The PDK used here is ASAP7 with modified .lib files: the timing, capacitance and power values were changed, while the .lef, .gds and wire RC files are unchanged. All results below are for the modified .lib, and differ from what the original PDK gives.

### src/rtl/mem_port_arbiter.sv
// ============================================================================
// Module   : mem_port_arbiter
// Brief    : Two-port (core/loader) arbiter sequencing a fixed-latency memory.
//            Define MEM_ARB_CORE_PRIORITY_EN for fixed core priority.
// Revision : 1.0
// ============================================================================
`default_nettype none

module mem_port_arbiter #(
  parameter int AW      = 32,
  parameter int DW      = 32,
  parameter int MEM_LAT = 2
) (
  input  logic          clk,
  input  logic          rst,
  input  logic          req_c,
  input  logic          we_c,
  input  logic [AW-1:0] addr_c,
  input  logic [DW-1:0] wdata_c,
  input  logic          req_l,
  input  logic          we_l,
  input  logic [AW-1:0] addr_l,
  input  logic [DW-1:0] wdata_l,
  output logic          gnt_c,
  output logic          gnt_l,
  output logic          rdy_c,
  output logic          rdy_l,
  output logic [DW-1:0] rdata,
  output logic          busy,
  output logic          mem_en,
  output logic          mem_we,
  output logic [AW-1:0] mem_addr,
  output logic [DW-1:0] mem_wdata,
  input  logic [DW-1:0] mem_rdata
);

  typedef enum logic [1:0] {
    IDLE  = 2'd0,
    ISSUE = 2'd1,
    WAIT  = 2'd2,
    DONE  = 2'd3
  } state_t;

  localparam logic [3:0] c_lat    = 4'(MEM_LAT);
  localparam logic       c_port_c = 1'b0;
  localparam logic       c_port_l = 1'b1;

  state_t          state_q, state_d;
  logic [3:0]      cnt_q, cnt_d;
  logic            last_q, last_d;
  logic            own_q, own_d;
  logic            we_q, we_d;
  logic [AW-1:0]   addr_q, addr_d;
  logic [DW-1:0]   wdata_q, wdata_d;
  logic [DW-1:0]   rdata_q, rdata_d;
  logic            w_pick_l;

`ifdef MEM_ARB_CORE_PRIORITY_EN
  assign w_pick_l = req_l & ~req_c;
`else
  // Loader wins a tie only when the core was served last.
  assign w_pick_l = req_l & (~req_c | (last_q == c_port_c));
`endif

  always_comb begin
    state_d = state_q;
    cnt_d   = cnt_q;
    last_d  = last_q;
    own_d   = own_q;
    we_d    = we_q;
    addr_d  = addr_q;
    wdata_d = wdata_q;
    rdata_d = rdata_q;
    case (state_q)
      IDLE: begin
        if (req_c || req_l) begin
          own_d   = w_pick_l ? c_port_l : c_port_c;
          last_d  = w_pick_l ? c_port_l : c_port_c;
          we_d    = w_pick_l ? we_l     : we_c;
          addr_d  = w_pick_l ? addr_l   : addr_c;
          wdata_d = w_pick_l ? wdata_l  : wdata_c;
          state_d = ISSUE;
        end
      end
      ISSUE: begin
        cnt_d   = 4'd1;
        state_d = WAIT;
      end
      WAIT: begin
        cnt_d = cnt_q + 4'd1;
        if (cnt_q == c_lat) begin
          if (!we_q) rdata_d = mem_rdata;
          state_d = DONE;
        end
      end
      DONE:    state_d = IDLE;
      default: state_d = IDLE;
    endcase
  end

  always_ff @(posedge clk) begin
    if (rst) begin
      state_q <= IDLE;
      cnt_q   <= 4'd0;
      last_q  <= c_port_l;
      own_q   <= c_port_c;
      we_q    <= 1'b0;
      addr_q  <= '0;
      wdata_q <= '0;
      rdata_q <= '0;
    end else begin
      state_q <= state_d;
      cnt_q   <= cnt_d;
      last_q  <= last_d;
      own_q   <= own_d;
      we_q    <= we_d;
      addr_q  <= addr_d;
      wdata_q <= wdata_d;
      rdata_q <= rdata_d;
    end
  end

  assign busy      = (state_q != IDLE);
  assign gnt_c     = busy && (own_q == c_port_c);
  assign gnt_l     = busy && (own_q == c_port_l);
  assign rdy_c     = (state_q == DONE) && (own_q == c_port_c);
  assign rdy_l     = (state_q == DONE) && (own_q == c_port_l);
  assign mem_en    = (state_q == ISSUE);
  assign mem_we    = (state_q == ISSUE) && we_q;
  assign mem_addr  = addr_q;
  assign mem_wdata = wdata_q;
  assign rdata     = rdata_q;

endmodule

`default_nettype wire

### config.mk
export PLATFORM = asap7
export DESIGN_NAME = mem_port_arbiter
export DESIGN_NICKNAME = d
export VERILOG_FILES = /design/src/rtl/mem_port_arbiter.sv
export SDC_FILE = /design/constraint.sdc
export NUM_CORES = 1
export LEC_CHECK = 0
export ABC_CLOCK_PERIOD_IN_PS = 804
export BC_NLDM_LIB_FILES = /design/modified/asap7sc7p5t_AO_RVT_FF_nldm_211120.lib /design/modified/asap7sc7p5t_INVBUF_RVT_FF_nldm_220122.lib /design/modified/asap7sc7p5t_OA_RVT_FF_nldm_211120.lib /design/modified/asap7sc7p5t_SIMPLE_RVT_FF_nldm_211120.lib /design/modified/asap7sc7p5t_SEQ_RVT_FF_nldm_220123.lib
export BUFFER_PORTS_ARGS = -buffer_cell BUFx2_ASAP7_75t_R
export CAP_MARGIN = 30
export CORE_MARGIN = 0.75
export CORE_UTILIZATION = 53
export CORNER = BC
export CTS_BUF_LIST = BUFx16f_ASAP7_75t_R
export DETAILED_ROUTE_END_ITERATION = 8
export PLACE_DENSITY = 0.95
export SLEW_MARGIN = 20
export SYNTH_ARGS = -nofsm -noshare
export SYNTH_HDL_FRONTEND = slang
export SYNTH_SLANG_ARGS = --single-unit
### constraint.sdc
# times in ps, capacitances in fF
create_clock -name clk -period 804 [get_ports clk]
set_clock_uncertainty 5 [all_clocks]
set_input_delay 80.4 -clock clk [delete_from_list [all_inputs] [get_ports clk]]
set_output_delay 80.4 -clock clk [all_outputs]
set_load 5 [all_outputs]
### asap7_excerpts/config.mk
# Excerpt of asap7/config.mk
# The design's config.mk overrides what is set with ?=.
export DONT_USE_CELLS          = *x1p*_ASAP7* *xp*_ASAP7*
export DONT_USE_CELLS          += SDF* ICG*
export IO_PLACER_H             ?= M4
export IO_PLACER_V             ?= M5
export PLACE_DENSITY ?= 0.60
export MIN_ROUTING_LAYER       ?= M2
export MIN_CLK_ROUTING_LAYER   ?= M4
export MAX_ROUTING_LAYER       ?= M7
### asap7_excerpts/tech.lef
# Excerpt of asap7/lef/asap7_tech_1x_201209.lef
LAYER M1
  TYPE ROUTING ;
  DIRECTION VERTICAL ;
  PITCH 0.036 ;
  WIDTH 0.018 ;
END M1
LAYER M2
  TYPE ROUTING ;
  DIRECTION HORIZONTAL ;
  WIDTH 0.018 ;
  PITCH 0.045 0.036 ;
END M2
LAYER M3
  TYPE ROUTING ;
  DIRECTION VERTICAL ;
  PITCH 0.036 ;
  WIDTH 0.018 ;
END M3
LAYER M4
  TYPE ROUTING ;
  DIRECTION HORIZONTAL ;
  PITCH 0.048 ;
  WIDTH 0.024 ;
END M4
LAYER M5
  TYPE ROUTING ;
  DIRECTION VERTICAL ;
  PITCH 0.048 ;
  WIDTH 0.024 ;
END M5
LAYER M6
  TYPE ROUTING ;
  DIRECTION HORIZONTAL ;
  PITCH 0.064 ;
  WIDTH 0.032 ;
END M6
LAYER M7
  TYPE ROUTING ;
  DIRECTION VERTICAL ;
  PITCH 0.064 ;
  WIDTH 0.032 ;
  TYPE ROUTING ;
  DIRECTION VERTICAL ;
END M7
# Excerpt of asap7/lef/asap7sc7p5t_28_R_1x_220121a.lef
SITE asap7sc7p5t
  CLASS CORE ;
  SIZE 0.054 BY 0.270 ;
END asap7sc7p5t
### asap7_excerpts/setRC.tcl
# Excerpt of asap7/setRC.tcl
# Resistance in kohm and capacitance in fF, per um of wire. Final timing uses extracted values instead.
set_layer_rc -layer M2 -resistance 4.62311E-02 -capacitance 1.84542E-01
set_layer_rc -layer M3 -resistance 3.63251E-02 -capacitance 1.53955E-01
set_layer_rc -layer M4 -resistance 2.03083E-02 -capacitance 1.89434E-01
set_layer_rc -layer M5 -resistance 1.93005E-02 -capacitance 1.71593E-01
set_layer_rc -layer M6 -resistance 1.18619E-02 -capacitance 1.76146E-01
set_layer_rc -layer M7 -resistance 1.25311E-02 -capacitance 1.47030E-01
set_wire_rc -signal -resistance 3.23151E-02 -capacitance 1.73323E-01
set_wire_rc -clock -resistance 5.13971E-02 -capacitance 1.44549E-01
### asap7_excerpts/modified/cells.lib
/* modified .lib: these are not the original PDK's values */
/* Excerpt of the modified library that the flow read. It holds, for a selection of cell families,
   the type with the most instances after synthesis (run 1). It also covers part of the worst setup
   path after layout (run 1). Delay tables are given for some arcs of that path, cut to the rows and
   columns near its slews and loads. Of an arc's conditions, only those that set its delay on the
   path are kept. Further tables are examples, with their first few index points only. All files
   have the units and conditions of the first. Everything else is left out. */
/* /design/modified/asap7sc7p5t_AO_RVT_FF_nldm_211120.lib (modified) */
library (asap7sc7p5t_AO_RVT_FF_nldm_211120) {
  delay_model : table_lookup;
  capacitive_load_unit (1,ff);
  leakage_power_unit : "1pW";
  time_unit : "1ps";
  voltage_unit : "1V";
  nom_voltage : 0.77;
  lu_table_template (delay_template_7x7_x1) {
    variable_1 : input_net_transition;
    variable_2 : total_output_net_capacitance;
  }
  power_lut_template (power_template_7x7_x1) {
    variable_1 : input_transition_time;
    variable_2 : total_output_net_capacitance;
  }
  cell (AO21x1_ASAP7_75t_R) {
    area : 0.08748;
    leakage_power () {
      value : 73.8136;
    }
    pin (Y) {
      direction : output;
      function : "(A1 * A2) + (B)";
      timing () {
        related_pin : "A1";
        timing_sense : positive_unate;
        timing_type : combinational;
        cell_rise (delay_template_7x7_x1) {
          index_1 ("5, 10, 20");
          index_2 ("0.72, 1.44, 2.88");
          values ( \
            "12.4286, 14.7214, 18.8281", \
            "13.3135, 15.6101, 19.7114", \
            "14.7787, 17.1173, 21.2622" \
          );
        }
      }
      internal_power () {
        related_pin : "B";
        when : "(!A1 * !A2)";
        rise_power (power_template_7x7_x1) {
          index_1 ("5, 10");
          index_2 ("0.72, 1.44, 2.88");
          values ( \
            "0.118335, 0.123902, 0.12873", \
            "0.112653, 0.117234, 0.122231" \
          );
        }
      }
    }
    pin (A1) {
      direction : input;
      capacitance : 0.682009;
    }
    pin (A2) {
      direction : input;
      capacitance : 0.69759;
    }
    pin (B) {
      direction : input;
      capacitance : 0.697909;
    }
  }
}
/* /design/modified/asap7sc7p5t_INVBUF_RVT_FF_nldm_220122.lib (modified) */
library (asap7sc7p5t_INVBUF_RVT_FF_nldm_211120) {
  lu_table_template (delay_template_7x7_x1) {
    variable_1 : input_net_transition;
    variable_2 : total_output_net_capacitance;
  }
  cell (BUFx2_ASAP7_75t_R) {
    area : 0.0729;
    leakage_power () {
      value : 80.8901;
    }
    pin (Y) {
      direction : output;
      function : "A";
    }
    pin (A) {
      direction : input;
      capacitance : 0.796318;
    }
  }
  cell (BUFx6f_ASAP7_75t_R) {
    area : 0.1458;
    pin (Y) {
      direction : output;
      function : "A";
      timing () {
        related_pin : "A";
        timing_sense : positive_unate;
        timing_type : combinational;
        cell_fall (delay_template_7x7_x1) {
          index_1 ("20, 40");
          index_2 ("46.08, 92.16, 184.32");
          values ( \
            "56.5587, 86.0928, 145.014", \
            "64.2829, 93.8124, 152.631" \
          );
        }
      }
    }
    pin (A) {
      direction : input;
      capacitance : 1.83976;
    }
  }
  cell (INVx1_ASAP7_75t_R) {
    area : 0.04374;
    leakage_power () {
      value : 33.5947;
    }
    pin (Y) {
      direction : output;
      function : "!A";
      timing () {
        related_pin : "A";
        timing_sense : negative_unate;
        timing_type : combinational;
        cell_rise (delay_template_7x7_x1) {
          index_1 ("5, 10");
          index_2 ("0.72, 1.44, 2.88");
          values ( \
            "7.41321, 10.232, 15.7516", \
            "9.52282, 12.6323, 18.127" \
          );
        }
      }
    }
    pin (A) {
      direction : input;
      capacitance : 0.704227;
    }
  }
}
/* /design/modified/asap7sc7p5t_OA_RVT_FF_nldm_211120.lib (modified) */
library (asap7sc7p5t_OA_RVT_FF_nldm_211120) {
  lu_table_template (delay_template_7x7_x1) {
    variable_1 : input_net_transition;
    variable_2 : total_output_net_capacitance;
  }
  power_lut_template (power_template_7x7_x1) {
    variable_1 : input_transition_time;
    variable_2 : total_output_net_capacitance;
  }
  cell (OA211x2_ASAP7_75t_R) {
    area : 0.11664;
    leakage_power () {
      value : 56.0337;
    }
    pin (Y) {
      direction : output;
      function : "(A1 * B * C) + (A2 * B * C)";
      internal_power () {
        related_pin : "C";
        when : "(!A1 * A2 * B)";
        rise_power (power_template_7x7_x1) {
          index_1 ("5, 10, 20");
          index_2 ("1.44, 2.88");
          values ( \
            "0.253965, 0.260604", \
            "0.251609, 0.258024", \
            "0.248686, 0.254105" \
          );
        }
      }
    }
    pin (A1) {
      direction : input;
      capacitance : 0.595283;
    }
    pin (A2) {
      direction : input;
      capacitance : 0.627461;
    }
    pin (B) {
      direction : input;
      capacitance : 0.480719;
    }
    pin (C) {
      direction : input;
      capacitance : 0.491987;
    }
  }
  cell (OAI21x1_ASAP7_75t_R) {
    area : 0.11664;
    pin (Y) {
      direction : output;
      function : "(!A1 * !A2) + (!B)";
      timing () {
        related_pin : "B";
        timing_sense : negative_unate;
        timing_type : combinational;
        when : "(!A1 * A2)";
        cell_fall (delay_template_7x7_x1) {
          index_1 ("5, 10, 20");
          index_2 ("1.44, 2.88, 5.76, 11.52");
          values ( \
            "14.7831, 20.2576, 31.0949, 52.4942", \
            "17.4231, 22.8737, 33.7849, 55.1957", \
            "21.8344, 28.3341, 39.4082, 60.7327" \
          );
        }
      }
    }
    pin (A1) {
      direction : input;
      capacitance : 1.36313;
    }
    pin (A2) {
      direction : input;
      capacitance : 1.18681;
    }
    pin (B) {
      direction : input;
      capacitance : 1.51678;
    }
  }
}
/* /design/modified/asap7sc7p5t_SIMPLE_RVT_FF_nldm_211120.lib (modified) */
library (asap7sc7p5t_SIMPLE_RVT_FF_nldm_250407) {
  lu_table_template (delay_template_7x7) {
    variable_1 : input_net_transition;
    variable_2 : total_output_net_capacitance;
  }
  cell (AND2x2_ASAP7_75t_R) {
    area : 0.08748;
    cell_leakage_power : 75.8533;
    leakage_power () {
      value : 75.8533;
    }
    pin (Y) {
      direction : output;
      function : "(A * B)";
    }
    pin (A) {
      direction : input;
      capacitance : 0.582493;
    }
    pin (B) {
      direction : input;
      capacitance : 0.594321;
    }
  }
  cell (AND2x4_ASAP7_75t_R) {
    area : 0.1458;
    pin (Y) {
      direction : output;
      function : "(A * B)";
      timing () {
        related_pin : "B";
        timing_sense : positive_unate;
        timing_type : combinational;
        cell_rise (delay_template_7x7) {
          index_1 ("80, 160");
          index_2 ("2.88, 5.76");
          values ( \
            "27.0919, 29.7864", \
            "32.5739, 35.49" \
          );
        }
      }
    }
    pin (A) {
      direction : input;
      capacitance : 1.16214;
    }
    pin (B) {
      direction : input;
      capacitance : 1.11992;
    }
  }
  cell (NAND2x1_ASAP7_75t_R) {
    area : 0.08748;
    cell_leakage_power : 37.9719;
    leakage_power () {
      value : 37.9719;
    }
    pin (Y) {
      direction : output;
      function : "(!A) + (!B)";
      timing () {
        related_pin : "B";
        timing_sense : negative_unate;
        timing_type : combinational;
        cell_rise (delay_template_7x7) {
          index_1 ("160, 320");
          index_2 ("0.72, 1.44");
          values ( \
            "36.7108, 45.516", \
            "54.1754, 65.8291" \
          );
        }
      }
    }
    pin (A) {
      direction : input;
      capacitance : 1.45662;
    }
    pin (B) {
      direction : input;
      capacitance : 1.45874;
    }
  }
  cell (NOR2x1_ASAP7_75t_R) {
    area : 0.08748;
    cell_leakage_power : 49.084;
    leakage_power () {
      value : 49.084;
    }
    pin (Y) {
      direction : output;
      function : "(!A * !B)";
      timing () {
        related_pin : "A";
        timing_sense : negative_unate;
        timing_type : combinational;
        cell_rise (delay_template_7x7) {
          index_1 ("5, 10, 20");
          index_2 ("0.72, 1.44");
          values ( \
            "10.5026, 13.4267", \
            "12.3891, 15.4065", \
            "14.8195, 18.4171" \
          );
        }
      }
    }
    pin (A) {
      direction : input;
      capacitance : 1.14391;
    }
    pin (B) {
      direction : input;
      capacitance : 1.1594;
    }
  }
  cell (OR3x1_ASAP7_75t_R) {
    area : 0.08748;
    cell_leakage_power : 45.1402;
    leakage_power () {
      value : 45.1402;
    }
    pin (Y) {
      direction : output;
      function : "(A) + (B) + (C)";
      timing () {
        related_pin : "A";
        timing_sense : positive_unate;
        timing_type : combinational;
        cell_rise (delay_template_7x7) {
          index_1 ("5, 10");
          index_2 ("0.72, 1.44, 2.88");
          values ( \
            "16.7757, 20.271, 26.8225", \
            "19.1389, 22.6387, 29.2028" \
          );
        }
      }
    }
    pin (A) {
      direction : input;
      capacitance : 0.889025;
    }
    pin (B) {
      direction : input;
      capacitance : 0.833934;
    }
    pin (C) {
      direction : input;
      capacitance : 0.878924;
    }
  }
  cell (XOR2x2_ASAP7_75t_R) {
    area : 0.16038;
    cell_leakage_power : 143.525;
    leakage_power () {
      value : 143.525;
    }
    pin (Y) {
      direction : output;
      function : "(A * !B) + (!A * B)";
      timing () {
        related_pin : "A";
        timing_sense : non_unate;
        timing_type : combinational;
        cell_rise (delay_template_7x7) {
          index_1 ("5, 10, 20");
          index_2 ("1.44, 2.88");
          values ( \
            "36.6146, 40.7124", \
            "38.9404, 43.0448", \
            "42.9853, 47.0931" \
          );
        }
      }
    }
    pin (A) {
      direction : input;
      capacitance : 1.17507;
    }
    pin (B) {
      direction : input;
      capacitance : 1.27645;
    }
  }
}
/* /design/modified/asap7sc7p5t_SEQ_RVT_FF_nldm_220123.lib (modified) */
library (asap7sc7p5t_SEQ_RVT_FF_nldm_220123) {
  lu_table_template (delay_template_7x7) {
    variable_1 : input_net_transition;
    variable_2 : total_output_net_capacitance;
  }
  power_lut_template (passive_power_template_7x1) {
    variable_1 : input_transition_time;
  }
  cell (DFFHQNx1_ASAP7_75t_R) {
    area : 0.2916;
    leakage_power () {
      value : 97.9537;
    }
    pin (QN) {
      direction : output;
      function : "IQN";
      timing () {
        related_pin : "CLK";
        timing_sense : non_unate;
        timing_type : rising_edge;
        cell_rise (delay_template_7x7) {
          index_1 ("10, 20");
          index_2 ("11.52, 23.04");
          values ( \
            "128.676, 185.21", \
            "133.447, 189.999" \
          );
        }
      }
    }
    pin (CLK) {
      direction : input;
      capacitance : 0.53245;
      internal_power () {
        when : "(!D * !QN)";
        fall_power (passive_power_template_7x1) {
          index_1 ("5, 10");
          values ( \
            "0.970818, 0.962981" \
          );
        }
      }
    }
    pin (D) {
      direction : input;
      capacitance : 0.633777;
    }
    ff (IQN,IQNN) {
      clocked_on : "CLK";
      next_state : "!D";
    }
  }
}
(results with the modified .lib)
# Yosys cells after proc, flatten, opt, wreduce, memory -nomap -nowiden
# Cells that the tools add are included.
[op_classes]
magnitude_cmp = 0
eq_ne = 6
addsub = 1
n_bitwise = 6
n_div = 0
reduce_logical = 12
multipliers = 0
n_mux = 8
shifts = 0
[ops]
columns = ["cell", "n"]
rows = [
  ["$mux 32", 2],
  ["$pmux 2 s4", 1],
  ["$pmux 4 s2", 1],
  ["$logic_and 1x1->1", 5],
  ["$add 4x1->4 const B", 1],
  ["$eq 2x2->1 const B", 2],
  ["$eq 4x2->1 const B", 1],
  ["$mux 2", 2],
  ["$ne 2x2->1 const B", 2],
  ["$not 1->1", 4],
  ["$reduce_and 2->1", 2],
  ["$reduce_bool 2->1", 2],
  ["$reduce_and 3->1", 1],
  ["$eq 2x1->1 const B", 1],
  ["$logic_not 2->1", 1],
  ["$mux 1", 2],
  ["$and 1x1->1", 1],
  ["$logic_or 1x1->1", 1],
  ["$or 1x1->1", 1],
]
[totals]
word_cells = 41
out_inout_bits = 103
latchBits = 0
memories = 0
input_bits = 166
romBits = 0
register_bits = 105
ramBits = 0

# Depth between registers and ports, before layout
# Gate-level depths: netlist (run 1).
[depth]
depth_word = 4
mapped_depth = 6
ltp_nobuf = 4

# Least setup slack after synthesis (run 1)
# OpenSTA, ideal clock, no wires.
[synth_path]
path_kind = "register to register"
from = "register state_q[0]"
to = "register wdata_q[21], in the netlist mem_wdata[21]"
path_buffers = 2
stages_incl_launch_ff = 7
t_arrival_ps = 282.7
required_ps = 772.9
period_less_slack_ps = 313.8
setup_time_ps = 26.1
path_slack_ps = 490.2
cell_sequence = "DFFHQNx1 -> AND2x4 -> OAI21x1 -> BUFx6f -> BUFx4f -> NAND2x1 -> OA211x2"
[synth_via]
elab_chain_len = 2
[synth_lines]
columns = ["element", "line", "text"]
rows = [
  ["start: declaration", "48", "state_t state_q, state_d;"],
  ["start signal: assignment", "112", "state_q <= state_d;"],
  ["$logic_not 2->1", "74", "case (state_q)"],
  ["$reduce_and 2->1 (no line)", "n/a", ""],
  ["end signal: assignment", "118", "wdata_q <= wdata_d;"],
  ["end: declaration", "54", "logic [DW-1:0] wdata_q, wdata_d;"],
]
# Every way passes these cells.
# A chain may end at the register's enable or synchronous reset.

# Worst setup path in the final report (run 1)
[layout_path]
from = "register state_q[0]"
to = "register addr_q[27], in the netlist mem_addr[27]"
[layout_via]
elab_chain_len = 2
[layout_lines]
columns = ["element", "line", "text"]
rows = [
  ["$logic_not 2->1", "74", ""],
  ["$reduce_and 2->1 (no line)", "n/a", ""],
  ["end signal: assignment", "117", "addr_q <= addr_d;"],
  ["end: declaration", "53", "logic [AW-1:0] addr_q, addr_d;"],
]
# Every way passes these cells.

# Cells and area after synthesis (run 1), for the excerpt's cell types
[synth_cells_by_type]
columns = ["cell", "n", "total_area_um2"]
rows = [
  ["INVx1", 108, 4.724],
  ["DFFHQNx1", 105, 30.618],
  ["AO21x1", 99, 8.661],
  ["OA211x2", 98, 11.431],
  ["AND2x2", 71, 6.211],
  ["NAND2x1", 68, 5.949],
  ["BUFx2", 37, 2.697],
  ["BUFx6f", 7, 1.021],
  ["OR3x1", 3, 0.262],
  ["OAI21x1", 2, 0.233],
  ["XOR2x2", 1, 0.160],
  ["AND2x4", 1, 0.146],
  ["NOR2x1", 1, 0.087],
  ["other types (11)", 27, 2.756],
  ["all cells", 628, 74.956],
]

# Slew, load and delay along the final worst setup path (run 1)
# Extracted parasitics: loads include the wires, and delays are computed at the effective capacitance, not at the whole load.
[layout_launch]
path_kind = "register to register"
launch_clk_at_ps = 67.7
[layout_path_arcs]
columns = ["cell", "arc", "edge_in_out", "input_wire_delay_ps", "input_transition_ps", "load_fF", "cell_delay_ps", "t_out_ps"]
rows = [
  ["DFFHQNx1", "CLK -> QN", "rise -> rise", 0.0, 16.7, 12.42, 135.3, 203.0],
  ["AND2x4", "B -> Y", "rise -> rise", 2.3, 154.2, 3.24, 32.4, 237.8],
  ["OAI21x1", "B -> Y", "rise -> fall", 0.3, 12.9, 2.89, 24.4, 262.5],
  ["BUFx6f", "A -> Y", "fall -> fall", 0.2, 36.8, 98.01, 67.8, 330.5],
  ["NAND2x1", "B -> Y", "fall -> rise", 68.8, 256.2, 0.62, 45.7, 445.0],
  ["OA211x2", "B -> Y", "rise -> rise", 0.0, 50.0, 0.67, 48.5, 493.5],
]
[layout_capture]
t_arrival_ps = 493.6
required_ps = 844.5
path_slack_ps = 350.9

(results with the modified .lib)
==> flow_metrics.py, run 1 <==
metrics = {
    "drt": {
        "route.detailed.drc": 0,
        "dr.pass1.iters": 4,
        "ant_nets": 0,
        "vias": 6300,
        "wl_per_cell_um": 1.81,
        "wl_um": 1730,
        "vias_per_cell": 6.60,
        "drt_iter0_drc": 186,
    },
    "yosys": {
        "yosys-top-cells-area": "DFFHQNx1, OA211x2, AO21x1",
        "syn_area_um2": 75.0,
        "syn_nets": 794,
        "ys_ff_latch": 105,
        "syn_avg_cell_area_um2": 0.119,
        "yosysTopAreaCellShare_pct": 40.8,
        "synthDistinctLibCells": 24,
        "synth.largest_area_cell": "DFFHQNx1",
        "yosysWarnings": 1,
        "yosysSeqAreaShare_pct": 40.8,
        "netlist_instances": 628,
    },
    "floorplanning": {
        "start_util_pct": 54.3,
        "die_h_um": 13.4,
        "die_w_um": 13.4,
        "num_rows": 43,
        "core_area_um2": 138,
        "dieArea_um2": 179,
        "num_io_pins": 269,
    },
    "global_routing": {
        "grt_use_m4_pct": 5.69,
        "grt_pass1_vias": 6005,
        "gr-usage-m2_pct": 24.5,
        "grt_max_degree": 83,
        "grt_overflow": 0,
        "busiest_layer": "M2",
        "grt_usage_pct": 11.5,
        "grt_pass1_wl_um": 2680,
        "grtUsagem3_pct": 20.0,
    },
    "clocking": {
        "postCtsSetupBuffers": 0,
        "insertion_delay_ps": 69,
        "clk_pin_slew_worst_paths_ps": 19,
        "ctsHoldBuffers": 0,
        "cts_resized": 0,
        "htree_levels": 3,
        "cts_buffer_depth": 2,
        "cts_buffers": 9,
        "cts_tree": "built",
        "clock-sinks": 105,
        "cts-root-buf": "BUFx16f",
    },
    "pwr": {
        "power_density_mw_per_mm2": 7670,
        "ir_drop_mv": 3.21,
        "p_clk_share_pct": 29.4,
        "leakagePower_nw": 47.8,
        "sequentialPowerShare_pct": 42.3,
        "pwr-share-comb_pct": 28.2,
        "swShare_pct": 27.1,
        "switchingPower_mw": 0.202,
        "p_int_mw": 0.542,
    },
    "timing": {
        "rsz0062_at_grt": "no",
        "tightestPinTransition_ps": 273,
        "slew_violations": 0,
        "fin_setup_tns_ps": 0,
        "timing.fmax_mhz": 2210,
        "slew_headroom_pct": 14.6,
        "setup_viol": 0,
        "hold_violations": 0,
        "post-route-min-period_ps": 453,
        "fin_crit_sh_pct": 56.4,
    },
    "hold_path": {
        "hold_path.class": "input pin to register",
        "holdPathStages": 2,
    },
    "worst_setup_path": {
        "critPathMaxFanout": 82,
        "required_ps": 844,
        "critPathArrivalTime_ps": 494,
        "worstSetupPathType": "register to register",
        "reg2reg_depth": 5,
        "start_kind": "register",
        "cp-end-kind": "register",
    },
    "job": {
        "drv_cap": 0,
    },
    "placement": {
        "dp_hpwl_um": 1280,
        "placed_cells": 936,
        "place_congestion": 0.563,
        "io_buffers": 268,
    },
    "finish": {
        "syn_to_final_growth_pct": 29.5,
        "antenna_cells": 0,
        "fin_nets": 1029,
        "fin_cells": 954,
        "fillers": 669,
        "seq_area_um2": 30.6,
        "drive_gt1_share_pct": 54.1,
        "multi_input_area_um2": 35.2,
    },
    "run_status": {
        "outcome": "finished clean",
    },
}
[power by group through the flow]
stage	sequential, mW	clock (mW)	combinational, mW
after floorplan	0.322	0	0.154
after global placement	0.324	0	0.206
after detailed placement	0.324	0	0.207
after CTS	0.315	0.220	0.208
after global routing	0.316	0.226	0.217
final	0.315	0.219	0.210
[cell type report]
type | count | share of cell area [%]
clock inverter | 7 | 0.796
multi-input combinational | 363 | 36.2
clock buffer | 9 | 2.97
timing repair buffer | 275 | 20.9
tap | 86 | 2.58
inverter | 109 | 4.96
sequential | 105 | 31.6
[cell usage in the layout (no fill, tap or decap)]
master	count
OAI21x1	2
AND2x4	1
BUFx4f	1
INVx1	107
AO221x1	1
AOI21x1	1
BUFx16f	9
DFFHQNx1	105
NAND2x1	68
AO32x1	2
XOR2x2	1
BUFx6f	2
INVx3	4
INVx4	1
CKINVDCx6p67	1
OR3x1	3
OA211x2	98
INVx2	3
AND2x2	71
AO21x1	99
AND4x1	2
BUFx3	4
AND3x1	6
AOI211x1	1
AND3x2	1
OA21x2	5
NOR2x1	1
BUFx2	268
[layer usage]
metal  vias up  wire [um]
M5           0        159
M7           -          0
M2        3080        579
M6           0          0
M4         165        254
M3         530        734
M1        2525          -
[logic make-up (layout without fill, tap and decap cells)]
logic type      Yosys count  count (layout)  synth area share (%)
compound gates          209             209                  28.7
buf+inv                 160             400                  12.3
simple gates            153             153                  18.0
flops                   105             105                  40.8
xor+xnor                  1               1                 0.214
[per-stage QoR]
stage	hold slack [ps]	cell area, um^2	util [%]	power (mW)	setup WS [ps]
final	17.3	97.0	70.4	0.744	351
after global routing	14.7	97.0	70.4	0.759	357
after CTS	15.9	96.8	70.2	0.743	333
after detailed placement	84.0	93.1	67.5	0.531	333
after global placement	82.0	93.1	67.5	0.530	338
after floorplan	62.6	75.0	-	0.476	490
[final timing paths]
kind / from / endpoint / slack [ps]
worst min-delay path: rst / cnt_q[3] / 17
worst max register to register: state_q[0] / mem_addr[27] / 351
worst max-delay path: state_q[0] / mem_addr[27] / 351
worst min register to register: last_q / last_q / 84
[critical path, stage by stage, from the launching register on]
cell      delay (ps)
DFFHQNx1         135
AND2x4            32
OAI21x1           24
BUFx6f            68
NAND2x1           46
OA211x2           49
[cell usage after synthesis, drive strengths merged]
master,n
AND4,2
AO32,2
AO21,99
NOR2,1
INV,109
AND2,72
AO221,1
DFFHQN,105
BUF,51
AND3,7
AOI21,1
XOR2,1
OA21,5
NAND2,68
AOI211,1
OR3,3
OA211,98
OAI21,2
[sequential cells by signal, indices dropped and copies added (netlist names)]
register / cells
cnt_q: 4
last_q: 1
mem_addr: 32
mem_wdata: 32
own_q: 1
rdata: 32
state_q: 2
we_q: 1
No activity file was read; power rests on OpenSTA's default activity.
==> inputs of run 2 (changes only) <==
Settings changed: ABC_AREA set to 1, ABC_CLOCK_PERIOD_IN_PS 804 to 380, CORE_UTILIZATION 53 to 45, PLACE_DENSITY 0.95 to 0.91.
Clock period 804 ps to 380 ps, I/O delays scaled along.
(results with the modified .lib)
==> run 2 against run 1 <==
The flow now finishes with violations (negative hold slack). Register-to-register slack worse by 330 ps. Die area up 24%. Sequential share of layout area down 6.6 points. Via count up 23%. Wire length up 35%. Sequential power up 110%. Cell count up 31%. Flip-flop and latch count unchanged. Combinational power rose to 2.7 times the previous value. Largest cell class unchanged.
==> flow_metrics.py, run 2 <==
metrics = {
    "finish": {
        "layout_commonest_cell": "BUFx2",
        "fillers": 727,
        "drive_gt1_share_pct": 48.1,
        "syn_to_final_growth_pct": 50.8,
        "antenna_cells": 0,
        "fin_nets": 1312,
        "final_cell_mix": "BUFx2, AOI21x1, INVx1",
    },
    "clocking": {
        "cts_buffer_depth": 2,
        "clk_pin_slew_worst_paths_ps": 20,
        "cts_tree": "built",
        "insertion_delay_ps": 71,
        "htree_levels": 3,
        "clock-sinks": 105,
        "cts_resized": 0,
        "cts-root-buf": "BUFx16f",
        "cts_buffers": 9,
    },
    "run_status": {
        "violations": "negative hold slack",
        "outcome": "complete, but fails checks",
    },
    "yosys": {
        "synthArstFlopShare_pct": 0,
        "synth.largest_area_cell": "DFFHQNx1",
        "syn_avg_cell_area_um2": 0.123,
        "synthDistinctLibCells": 19,
        "netlist_instances": 660,
        "syn_area_um2": 81.2,
        "synth_common_cells": "AOI21x1, INVx1, DFFHQNx1",
        "yosysWarnings": 1,
        "ys_ff_latch": 105,
        "synth.most_common_cell": "AOI21x1",
        "yosysTopAreaCellShare_pct": 37.7,
        "syn_nets": 826,
        "yosysSeqAreaShare_pct": 37.7,
        "yosys-top-cells-area": "DFFHQNx1, AOI21x1, INVx1",
        "synth_ff_type": "DFFHQNx1",
    },
    "global_routing": {
        "grt_usage_pct": 12.5,
        "grt_pass1_vias": 7741,
        "grt_max_degree": 53,
        "grt_pass1_wl_um": 3630,
        "grt_overflow": 0,
    },
    "drt": {
        "vias": 7756,
        "route.detailed.drc": 0,
        "routed-wl-m4_um": 298,
        "ant_nets": 0,
        "wl_per_cell_um": 1.87,
        "m3_length_um": 1180,
        "drt_iter0_drc": 135,
        "vias_per_cell": 6.21,
        "top_layer": "M5",
        "wl_um": 2330,
        "dr.pass1.iters": 4,
        "wl_m2_um": 741,
    },
    "worst_setup_path": {
        "start_kind": "register",
        "worstSetupPathType": "register to primary output",
        "required_ps": 337,
        "critPathArrivalTime_ps": 326,
        "critPathMaxFanout": 6,
        "rrSetupSlack_ps": 25,
        "cp-end-kind": "primary output",
    },
    "timing": {
        "timing.fmax_mhz": 2710,
        "slew_violations": 0,
        "setup_viol": 0,
        "fin_crit_sh_pct": 97.1,
        "slew_headroom_pct": 21.2,
        "hold_slack_ps": -1.39,
        "post-route-min-period_ps": 369,
        "rsz0062_at_grt": "no",
        "hold_violations": 6,
        "tightestPinTransition_ps": 252,
        "fin_setup_tns_ps": 0,
    },
    "floorplanning": {
        "num_rows": 49,
        "start_util_pct": 45.8,
        "num_io_pins": 269,
        "dieArea_um2": 223,
        "die_h_um": 14.9,
        "core_area_um2": 177,
        "die_w_um": 14.9,
    },
    "placement": {
        "dp_hpwl_um": 1470,
        "place_congestion": 0.552,
        "io_buffers": 268,
    },
    "pwr": {
        "power_density_mw_per_mm2": 14300,
        "leakagePower_nw": 56.6,
        "ir_drop_mv": 5.26,
    },
    "job": {
        "drv_cap": 0,
    },
    "hold_path": {
        "hold_path.class": "input pin to register",
    },
}
run 2: path summary, 6_finish.rpt:
| check | from | to | cells after the start |
|---|---|---|---|
| min | req_c | state_q[0] | 4 |
| max reg2reg | state_q[0] | mem_wdata[13] | 6 |
| max | state_q[0] | mem_we | 5 |
| min reg2reg | rdata[10] | rdata[10] | 3 |
run 2: metal layers:
metal	track usage (%)	vias up
M1	-	3075
M2	24.8	3915
M3	26.1	613
M4	5.48	153
M5	4.49	0
M6	0	0
M7	0	-
run 2: area by class of cell:
cell class | instances | area (um^2) | share of cell area (%)
clock inverter | 5 | 0.452 | 0.369
clock buffer | 11 | 3.53 | 2.88
tap | 98 | 2.86 | 2.33
inverter | 143 | 6.31 | 5.15
multi-input combinational | 363 | 39.7 | 32.4
timing repair buffer | 524 | 39.0 | 31.8
sequential | 105 | 30.6 | 25.0
run 2: critical path, cell delays in order, from the launching register on:
cell	delay, ps
DFFHQNx1	109
INVx1	36
AND2x2	32
INVx1	18
NOR2x1	16
BUFx2	42
run 2: per-stage QoR:
stage	worst slack, ps	instances	utilization [%]	area [um^2]	power, mW
floorplan	72.9	660	-	81.2	1.02
global placement	61.8	995	57.1	101	1.14
detailed placement	58.2	995	57.1	101	1.14
CTS	10.7	1214	67.7	120	1.74
global route	5.70	1249	69.1	123	1.79
finish	10.9	1249	69.1	123	1.75
run 2: timing repair:
item | CTS | global route
setup buffers | 0 | 0
hold buffers | 203 | 35
hold endpoints to repair | 98 | 32
run 2: report_power, final:
group          internal [mW]  total [mW]  switching, mW
Clock                  0.329       0.527          0.198
Sequential             0.638       0.667         0.0286
Combinational          0.250       0.561          0.311
Total                   1.22        1.75          0.537
run 2: logic make-up after synthesis:
| group | synth area share (%) |
|---|---|
| AO/OA/AOI/OAI | 38.7 |
| flip-flops | 37.7 |
| buffers and inverters | 13.4 |
| AND/OR/NAND/NOR | 10.2 |
==> inputs of run 3 (changes only) <==
Settings changed: RECOVER_POWER set to 100, REMOVE_ABC_BUFFERS set to 1.
(results with the modified .lib)
==> run 3 against run 2 <==
The run now ends clean. Maximum frequency is 0.97% lower. First-iteration DRC count is 19% higher. Via count is 4.4% higher.
==> flow_metrics.py, run 3 (synthesis results as in run 2) <==
metrics = {
    "finish": {
        "drive_gt1_share_pct": 49.1,
        "fin_cells": 1275,
        "utilization_pct": 69.6,
        "syn_to_final_growth_pct": 51.7,
        "seq_area_um2": 30.6,
        "multi_input_area_um2": 39.7,
        "antenna_cells": 0,
        "fillers": 710,
        "fin_nets": 1338,
        "final_cell_mix": "BUFx2, AOI21x1, INVx1",
        "layout_commonest_cell": "BUFx2",
        "final_cell_area_um2": 123,
    },
    "placement": {
        "dp_hpwl_um": 1470,
        "place_congestion": 0.571,
        "io_buffers": 268,
        "placed_cells": 994,
        "postPlaceCellArea_um2": 101,
        "pre_cts_ws_ps": 62.2,
    },
    "global_routing": {
        "grt_overflow": 0,
        "grt_usage_pct": 12.7,
        "grt_pass1_vias": 7783,
        "grt_pass1_wl_um": 3690,
        "grt_max_degree": 44,
    },
    "run_status": {
        "outcome": "finished clean",
    },
    "job": {
        "drv_cap": 0,
    },
    "pwr": {
        "ir_drop_mv": 4.91,
        "total_power_mw": 1.69,
        "leakagePower_nw": 56.3,
        "power_density_mw_per_mm2": 13700,
    },
    "clocking": {
        "insertion_delay_ps": 70,
        "cts_buffers": 9,
        "postCtsSetupBuffers": 0,
        "cts-root-buf": "BUFx16f",
        "cts_tree": "built",
        "cts_buffer_depth": 2,
        "htree_levels": 3,
        "clock-sinks": 105,
        "cts_resized": 0,
        "clk_pin_slew_worst_paths_ps": 18,
    },
    "drt": {
        "vias_per_cell": 6.35,
        "drt_iter0_drc": 160,
        "wl_per_cell_um": 1.97,
        "vias": 8098,
        "route.detailed.drc": 0,
        "wl_um": 2510,
        "ant_nets": 0,
        "dr.pass1.iters": 4,
    },
    "timing": {
        "hold_slack_ps": 1.92,
        "fin_crit_sh_pct": 98.1,
        "setup_viol": 0,
        "timing.fmax_mhz": 2680,
        "worst_slack_ps": 7.30,
        "hold_violations": 0,
        "tightestPinTransition_ps": 183,
        "fin_setup_tns_ps": 0,
        "slew_headroom_pct": 42.9,
        "post-route-min-period_ps": 373,
        "slew_violations": 0,
    },
    "floorplanning": {
        "start_util_pct": 45.8,
        "dieArea_um2": 223,
        "die_w_um": 14.9,
        "die_h_um": 14.9,
        "num_io_pins": 269,
        "core_area_um2": 177,
        "num_rows": 49,
    },
    "worst_setup_path": {
        "critPathArrivalTime_ps": 423,
        "worstSetupPathType": "register to register",
        "rrSetupSlack_ps": 7,
        "cp-end-kind": "register",
        "start_kind": "register",
        "required_ps": 430,
        "critPathMaxFanout": 31,
    },
    "hold_path": {
        "hold_path.class": "input pin to register",
    },
}
[run 3: what timing repair did]
item | 4_1_cts | 5_1_grt
hold buffers | 203 | 62
hold endpoints to repair | 102 | 51
setup endpoints to repair | 0 | 0
[run 3: where the power goes]
| part | total [mW] | internal, mW | leakage, nW | switching (mW) |
|---|---|---|---|---|
| Clock | 0.459 | 0.271 | 3.05 | 0.188 |
| Sequential | 0.669 | 0.639 | 11.0 | 0.0298 |
| Combinational | 0.565 | 0.252 | 42.2 | 0.313 |
| Total | 1.69 | 1.16 | 56.3 | 0.530 |
[run 3: critical path: stages (launching register included)]
cell	delay [ps]
DFFHQNx1	109
NAND2x2	45
AO21x2	38
BUFx3	80
AOI21x1	23
AOI21x1	15
BUFx2	26
[run 3: final cells by class]
cell class	instances	share of cell area, %
tap	98	2.32
clock inverter	7	0.390
multi-input combinational	363	32.2
timing repair buffer	550	32.8
clock buffer	9	2.34
sequential	105	24.8
inverter	143	5.08
[run 3: final timing paths]
kind	cells past startpoint	from	end
max	6	state_q[1]	mem_wdata[24]
min	4	addr_l[29]	mem_addr[29]
max reg2reg	6	state_q[1]	mem_wdata[24]
min reg2reg	3	rdata[18]	rdata[18]
[run 3: layer usage]
layer | vias up | track usage, % | wire, um
M1 | 3127 | - | -
M2 | 4098 | 24.7 | 754
M3 | 703 | 26.4 | 1290
M4 | 170 | 6.82 | 359
M5 | 0 | 4.08 | 111
M6 | 0 | 0 | 0
M7 | - | 0 | 0
